[src/rtl/mem_wb_load_stage_if.sv]
`default_nettype none
// ============================================================================
//  Module   : mem_wb_load_stage_if
//  Brief    : MEM->WB load-stage bundle: MEM-stage inputs, hazard controls
//             and registered WB-stage outputs.
//  Revision : 1.0  initial release
// ============================================================================
interface mem_wb_load_stage_if #(
    parameter int CNT_W = 16
);
    // hazard control
    logic             stall_W;
    logic             flush_W;
    // MEM-stage side
    logic             valid_M;
    logic             reg_write_M;
    logic [4:0]       rd_M;
    logic [1:0]       result_src_M;
    logic [2:0]       load_sel_M;
    logic [31:0]      alu_result_M;
    logic [31:0]      pc_plus4_M;
    logic [31:0]      mem_RD;
    // WB-stage side
    logic             valid_W;
    logic             reg_write_W;
    logic [4:0]       rd_W;
    logic [31:0]      result_W;
    logic             load_misalign_W;
    logic [CNT_W-1:0] misalign_cnt;

    // upstream pipeline / memory / hazard unit view
    modport master (
        output stall_W, flush_W, valid_M, reg_write_M, rd_M, result_src_M,
               load_sel_M, alu_result_M, pc_plus4_M, mem_RD,
        input  valid_W, reg_write_W, rd_W, result_W, load_misalign_W, misalign_cnt
    );

    // stage view
    modport slave (
        input  stall_W, flush_W, valid_M, reg_write_M, rd_M, result_src_M,
               load_sel_M, alu_result_M, pc_plus4_M, mem_RD,
        output valid_W, reg_write_W, rd_W, result_W, load_misalign_W, misalign_cnt
    );
endinterface
`default_nettype wire

[src/rtl/mem_wb_load_stage.sv]
`default_nettype none
// ============================================================================
//  Module   : mem_wb_load_stage
//  Brief    : Extracts/extends load data from the raw memory word, selects the
//             writeback result, flags and counts misaligned/illegal loads and
//             registers everything into WB with stall/flush control.
//  Revision : 1.0  initial release
// ============================================================================
module mem_wb_load_stage #(
    parameter int CNT_W = 16
) (
    input  wire                 clk,
    input  wire                 rst,
    mem_wb_load_stage_if.slave  bus
);

    localparam logic [2:0] c_LB  = 3'b000;
    localparam logic [2:0] c_LH  = 3'b001;
    localparam logic [2:0] c_LW  = 3'b010;
    localparam logic [2:0] c_LBU = 3'b100;
    localparam logic [2:0] c_LHU = 3'b101;

    localparam logic [1:0] c_SRC_LOAD = 2'b01;
    localparam logic [1:0] c_SRC_PC4  = 2'b10;

    localparam logic [CNT_W-1:0] c_CNT_MAX = {CNT_W{1'b1}};

    logic [1:0]  w_off;
    logic [7:0]  w_byte;
    logic [15:0] w_half;
    logic        w_load_err;
    logic [31:0] w_load_data;
    logic        w_bad;
    logic [31:0] w_result;
    logic        w_reg_write;

    logic             r_valid_W;
    logic             r_reg_write_W;
    logic [4:0]       r_rd_W;
    logic [31:0]      r_result_W;
    logic             r_load_misalign_W;
    logic [CNT_W-1:0] r_misalign_cnt;

    assign w_off  = bus.alu_result_M[1:0];
    assign w_byte = bus.mem_RD[8*w_off +: 8];
    assign w_half = w_off[1] ? bus.mem_RD[31:16] : bus.mem_RD[15:0];

    // Load extraction; misaligned or unknown load types return zero data
    always_comb begin
        w_load_err  = 1'b0;
        w_load_data = 32'd0;
        case (bus.load_sel_M)
            c_LB:  w_load_data = {{24{w_byte[7]}}, w_byte};
            c_LBU: w_load_data = {24'd0, w_byte};
            c_LH: begin
                w_load_err  = w_off[0];
                w_load_data = w_off[0] ? 32'd0 : {{16{w_half[15]}}, w_half};
            end
            c_LHU: begin
                w_load_err  = w_off[0];
                w_load_data = w_off[0] ? 32'd0 : {16'd0, w_half};
            end
            c_LW: begin
                w_load_err  = (w_off != 2'b00);
                w_load_data = (w_off != 2'b00) ? 32'd0 : bus.mem_RD;
            end
            default: begin
                w_load_err  = 1'b1;
                w_load_data = 32'd0;
            end
        endcase
    end

    // A fault only counts for a live instruction that actually writes back load data
    assign w_bad = bus.valid_M && (bus.result_src_M == c_SRC_LOAD) && w_load_err;

    // Writeback source mux; both 00 and 11 select the ALU result
    always_comb begin
        w_result = bus.alu_result_M;
        if (bus.result_src_M == c_SRC_LOAD) begin
            w_result = w_load_data;
        end else if (bus.result_src_M == c_SRC_PC4) begin
            w_result = bus.pc_plus4_M;
        end
    end

    assign w_reg_write = bus.reg_write_M && bus.valid_M && !w_bad && (bus.rd_M != 5'd0);

    // WB pipeline registers: reset > flush > stall > normal
    always_ff @(posedge clk) begin
        if (rst) begin
            r_valid_W         <= 1'b0;
            r_reg_write_W     <= 1'b0;
            r_rd_W            <= 5'd0;
            r_result_W        <= 32'd0;
            r_load_misalign_W <= 1'b0;
        end else if (bus.flush_W) begin
            r_valid_W         <= 1'b0;
            r_reg_write_W     <= 1'b0;
            r_rd_W            <= 5'd0;
            r_result_W        <= 32'd0;
            r_load_misalign_W <= 1'b0;
        end else if (!bus.stall_W) begin
            r_valid_W         <= bus.valid_M;
            r_reg_write_W     <= w_reg_write;
            r_rd_W            <= bus.rd_M;
            r_result_W        <= w_result;
            r_load_misalign_W <= w_bad;
        end
    end

    // Saturating fault counter; flushed or stalled instructions never retire so never count
    always_ff @(posedge clk) begin
        if (rst) begin
            r_misalign_cnt <= '0;
        end else if (!bus.flush_W && !bus.stall_W && w_bad && (r_misalign_cnt != c_CNT_MAX)) begin
            r_misalign_cnt <= r_misalign_cnt + 1'b1;
        end
    end

    assign bus.valid_W         = r_valid_W;
    assign bus.reg_write_W     = r_reg_write_W;
    assign bus.rd_W            = r_rd_W;
    assign bus.result_W        = r_result_W;
    assign bus.load_misalign_W = r_load_misalign_W;
    assign bus.misalign_cnt    = r_misalign_cnt;

endmodule
`default_nettype wire
[src/flat_wrapper.sv]
// flat-port wrapper written by rule: the top's interface ports become plain ports
module mem_wb_load_stage_flat 
#(
    parameter int CNT_W = 16
)
  (clk, rst, bus_stall_W, bus_flush_W, bus_valid_M, bus_reg_write_M, bus_rd_M, bus_result_src_M, bus_load_sel_M, bus_alu_result_M, bus_pc_plus4_M, bus_mem_RD, bus_valid_W, bus_reg_write_W, bus_rd_W, bus_result_W, bus_load_misalign_W, bus_misalign_cnt);
  mem_wb_load_stage_if #(.CNT_W(CNT_W)) bus_i ();
  input  wire clk;
  input  wire rst;
  input wire logic [$bits(bus_i.stall_W)-1:0] bus_stall_W;
  input wire logic [$bits(bus_i.flush_W)-1:0] bus_flush_W;
  input wire logic [$bits(bus_i.valid_M)-1:0] bus_valid_M;
  input wire logic [$bits(bus_i.reg_write_M)-1:0] bus_reg_write_M;
  input wire logic [$bits(bus_i.rd_M)-1:0] bus_rd_M;
  input wire logic [$bits(bus_i.result_src_M)-1:0] bus_result_src_M;
  input wire logic [$bits(bus_i.load_sel_M)-1:0] bus_load_sel_M;
  input wire logic [$bits(bus_i.alu_result_M)-1:0] bus_alu_result_M;
  input wire logic [$bits(bus_i.pc_plus4_M)-1:0] bus_pc_plus4_M;
  input wire logic [$bits(bus_i.mem_RD)-1:0] bus_mem_RD;
  output wire logic [$bits(bus_i.valid_W)-1:0] bus_valid_W;
  output wire logic [$bits(bus_i.reg_write_W)-1:0] bus_reg_write_W;
  output wire logic [$bits(bus_i.rd_W)-1:0] bus_rd_W;
  output wire logic [$bits(bus_i.result_W)-1:0] bus_result_W;
  output wire logic [$bits(bus_i.load_misalign_W)-1:0] bus_load_misalign_W;
  output wire logic [$bits(bus_i.misalign_cnt)-1:0] bus_misalign_cnt;
  assign bus_i.stall_W = bus_stall_W;
  assign bus_i.flush_W = bus_flush_W;
  assign bus_i.valid_M = bus_valid_M;
  assign bus_i.reg_write_M = bus_reg_write_M;
  assign bus_i.rd_M = bus_rd_M;
  assign bus_i.result_src_M = bus_result_src_M;
  assign bus_i.load_sel_M = bus_load_sel_M;
  assign bus_i.alu_result_M = bus_alu_result_M;
  assign bus_i.pc_plus4_M = bus_pc_plus4_M;
  assign bus_i.mem_RD = bus_mem_RD;
  assign bus_valid_W = bus_i.valid_W;
  assign bus_reg_write_W = bus_i.reg_write_W;
  assign bus_rd_W = bus_i.rd_W;
  assign bus_result_W = bus_i.result_W;
  assign bus_load_misalign_W = bus_i.load_misalign_W;
  assign bus_misalign_cnt = bus_i.misalign_cnt;
  mem_wb_load_stage #(.CNT_W(CNT_W)) u_core (.clk(clk), .rst(rst), .bus(bus_i));
endmodule
[config.mk]
export PLATFORM = ihp-sg13g2
export DESIGN_NAME = mem_wb_load_stage_flat
export DESIGN_NICKNAME = d
export VERILOG_FILES = /design/src/rtl/mem_wb_load_stage_if.sv /design/src/rtl/mem_wb_load_stage.sv /design/src/flat_wrapper.sv
export SDC_FILE = /design/constraint.sdc
export NUM_CORES = 1
export LEC_CHECK = 0
export BUFFER_PORTS_ARGS = -buffer_cell sg13g2_buf_2
export CORE_UTILIZATION = 46
export CTS_CLUSTER_DIAMETER = 80
export DETAILED_ROUTE_END_ITERATION = 8
export PLACE_DENSITY = 0.77
export SYNTH_ARGS = -nofsm -noshare
export SYNTH_HDL_FRONTEND = slang
export SYNTH_SLANG_ARGS = --single-unit
export TNS_END_PERCENT = 20
[constraint.sdc]
create_clock -name clk -period 1.15 [get_ports clk]
set_input_delay 0.1725 -clock clk [delete_from_list [all_inputs] [get_ports clk]]
set_output_delay 0.1725 -clock clk [all_outputs]
set_load 0.01 [all_outputs]
==> impl_metrics.env <==
export IMPL_worst_r2r_cell_count=6
export IMPL_vias=4453
export IMPL_core_um2=14900
export IMPL_synth_ff_type="dfrbpq_1"
export IMPL_synth_warnings=1
export IMPL_antenna_left=0
export IMPL_syn_inst=484
export IMPL_total_power_uw=4140
export IMPL_fp_dieH_um=159
export IMPL_die_area_um2=25300
export IMPL_syn_area_per_cell_um2=14.6
export IMPL_fin_util=0.647
export IMPL_cts_hold_buf=0
export IMPL_max_clock_freq_ghz=0.872
export IMPL_clkTransAtPathRegs_ns=0.06
export IMPL_final_instance_count_excl_fill=781
export IMPL_worstMarginPinSlew_ns=0.256
export IMPL_timing_final_crit_share=0.997
export IMPL_p_leak_uw=0.376
export IMPL_synth_cell_type_count=33
export IMPL_switching_share=0.191
export IMPL_drv_fanout=0
export IMPL_clock_skew_final_ns=0.00868
export IMPL_clkPwrFrac=0.192
export IMPL_n_antenna_cell=0
export IMPL_p_sw_uw=792
export IMPL_min_to="u_core.bus.reg_write_W"
export IMPL_num_rows=32
export IMPL_routedWlPerCell_um=25.6
export IMPL_antenna_found_initial=0
export IMPL_taps=0
export IMPL_yosysMostFrequentCell="dfrbpq_1"
export IMPL_timing_final_setup_violations=0
export IMPL_maxSlewHeadroom=0.898
export IMPL_crit_path_start_kind="flop"
export IMPL_intPower_uw=3350
export IMPL_r2r_start="u_core.bus.misalign_cnt[5]"
export IMPL_cts_sinks=56
export IMPL_worstSkewPairLatency_ns=0.24
export IMPL_port_buffers=167
export IMPL_worst_ep_required_time_ns=1.27
export IMPL_slowest_stage="dfrbpq_1"
export IMPL_wirelength_mm=20.0
export IMPL_place_congestion=0.590
export IMPL_finalHoldViolations=0
export IMPL_track_usage=0.104
export IMPL_globalRouteOverflowTotal=0
export IMPL_hpwl_mm=17.1
export IMPL_cts_tree="built"
export IMPL_vias_per_cell=5.70
export IMPL_multiInputGateArea_um2=3810
export IMPL_cts_root_buf="buf_4"
export IMPL_min_path_type="input pin to flop"
export IMPL_dp_cells=763
export IMPL_io_pins=168
export IMPL_path_cells="nand4_1, nand2b_1, or4_1, buf_4, or3_1, a21oi_1"
export IMPL_ys_top_cells_by_area="dfrbpq_1, mux2_1, o21ai_1"
export IMPL_register_area_um2=2750
export IMPL_cap_violations=0
export IMPL_initial_core_util=0.474
export IMPL_n_fill_cell=806
export IMPL_endpoint_kind="flop"
export IMPL_regToRegEndpoint="u_core.bus.misalign_cnt[10]"
export IMPL_yosysTopAreaCellShare=0.388
export IMPL_drtIter0Drc=270
export IMPL_grt_pass1_wl_mm=30.1
export IMPL_whs_ns=0.119
export IMPL_hp_start="bus_reg_write_M"
export IMPL_grt_max_degree=9
export IMPL_htreeDepth=3
export IMPL_die_x_um=159
export IMPL_cp_arrival_ns=1.26
export IMPL_cp_max_fo=7
export IMPL_max_clock_path_buffers=2
export IMPL_power_density_nw_per_um2=429
export IMPL_synth_area_um2=7070
export IMPL_area_growth_pct=36.6
export IMPL_numCtsBuffers=9
export IMPL_rsz0062_at_grt="true"
export IMPL_worstHoldPathCells=3
export IMPL_dr_pass1_iters=4
export IMPL_nets=888
export IMPL_worst_path_largest_cell_delay_ns=0.19
export IMPL_first_global_vias=4370
export IMPL_pwr_share_comb=0.154
export IMPL_yosysSeqAreaShare=0.388
export IMPL_worstSetupPathType="flop to flop"
export IMPL_ys_seq_elements=56
export IMPL_sequentialPowerShare=0.653
export IMPL_synth_largest_area_cell="dfrbpq_1"
export IMPL_drv_slew=0
export IMPL_peakVddDrop_mv=11.7
export IMPL_r2r_slack_ns=0.004
export IMPL_finalSetupTns_ns=0
export IMPL_synth_cells_most_frequent="dfrbpq_1, o21ai_1, nor2_1"
export IMPL_drcViolationCount=0
export IMPL_drive_above_1_share=0.277
export IMPL_status="completed"
export IMPL_period_minus_slack_ns=1.15
-- cells by family (layout without fill, tap and decap cells) --
group / count (synthesis) / after routing / share of synthesized area
flops: 56 / 56 / 0.388
compound gates: 108 / 108 / 0.163
other cells: 1 / 56 / 0.00103
mux: 32 / 32 / 0.0821
simple gates: 228 / 228 / 0.287
xor+xnor: 1 / 1 / 0.00205
buf+inv: 58 / 300 / 0.0775
-- layout by cell type (no fill, tap or decap), types with 2 or more instances in the layout --
master / synthesis / routed
or2_1: 3 / 3
nor3_2: 0 / 2
a221oi_1: 24 / 24
o21ai_1: 52 / 52
a21o_1: 3 / 3
nor2_1: 45 / 45
a22oi_1: 10 / 10
nand2_1: 38 / 38
nor4_1: 5 / 3
mux2_1: 32 / 32
a21oi_1: 17 / 17
and2_1: 5 / 5
buf_2: 7 / 180
nor2_2: 3 / 3
or3_1: 6 / 6
nand4_1: 12 / 12
buf_8: 7 / 8
nor2b_1: 11 / 11
dfrbpq_1: 56 / 52
inv_1: 16 / 16
nand3_1: 36 / 36
tiehi: 1 / 56
dfrbpq_2: 0 / 4
buf_4: 4 / 12
nor3_1: 21 / 19
nor2b_2: 2 / 2
nand3b_1: 4 / 4
buf_1: 24 / 84
nor4_2: 1 / 3
nand2b_1: 32 / 32
a21oi_2: 2 / 2
and4_1: 2 / 2
-- critical path, delay by kind of cell, from the launching register on --
family | cells | cell delay, ns
compound gates | 1 | 0.07
buf+inv | 1 | 0.10
flops | 1 | 0.19
simple gates | 4 | 0.66
-- how the worst max path moves through the flow --
stage | startpoint | end | slack [ns] | cells past startpoint
after floorplan | u_core.bus.misalign_cnt[0] | u_core.bus.misalign_cnt[11] | 0.0003 | 7
after global routing | u_core.bus.misalign_cnt[5] | u_core.bus.misalign_cnt[10] | -0.08 | 6
after detailed placement | bus_alu_result_M[0] | u_core.bus.misalign_cnt[5] | -0.08 | 6
after CTS | u_core.bus.misalign_cnt[5] | u_core.bus.misalign_cnt[10] | -0.01 | 6
after global placement | bus_alu_result_M[0] | u_core.bus.misalign_cnt[5] | -0.03 | 6
final | u_core.bus.misalign_cnt[5] | u_core.bus.misalign_cnt[10] | 0.004 | 6
-- registers in the layout, summed over array words and instances, names as in the netlist --
register                    count
u_core.bus.reg_write_W          1
u_core.bus.misalign_cnt        16
u_core.bus.rd_W                 5
u_core.bus.valid_W              1
u_core.bus.load_misalign_W      1
u_core.bus.result_W            32
-- area by class of cell --
cell class              instances  area share
clock buffers                  16      0.0188
flip-flops and latches         56       0.285
tie cells                      56      0.0421
inverters                      16     0.00901
multi-input cells             369       0.395
repair buffers                268       0.251
-- power by group through the flow --
stage	Clock (uW)	Combinational [uW]	Sequential [uW]
detailed placement	0	628	2750
global placement	0	605	2750
CTS	821	630	2710
finish	798	639	2710
global route	897	698	2700
floorplan	0	324	2750
-- timing repair --
action,CTS,global route
resized for setup,1,5
pin swaps,3,5
gates cloned,0,0
setup buffers,1,1
endpoints found under the setup margin,11,16
-- stage by stage --
| stage | setup WS [ns] | cell area (um2) |
|---|---|---|
| finish | 0.00371 | 9660 |
| global route | -0.0807 | 9660 |
| CTS | -0.0126 | 9600 |
| detailed placement | -0.0810 | 9410 |
| global placement | -0.0266 | 9410 |
| floorplan | 0.000342 | 7480 |
-- per-layer routing --
layer | GRT usage | routed length [um] | vias up
Metal4 | 0.00373 | 843 | 0
Metal2 | 0.277 | 10800 | 2003
Metal1 | - | - | 2303
Metal3 | 0.150 | 8340 | 147
Metal5 | 0 | 0 | -
Note: power is estimated with default switching activity, not from simulation.
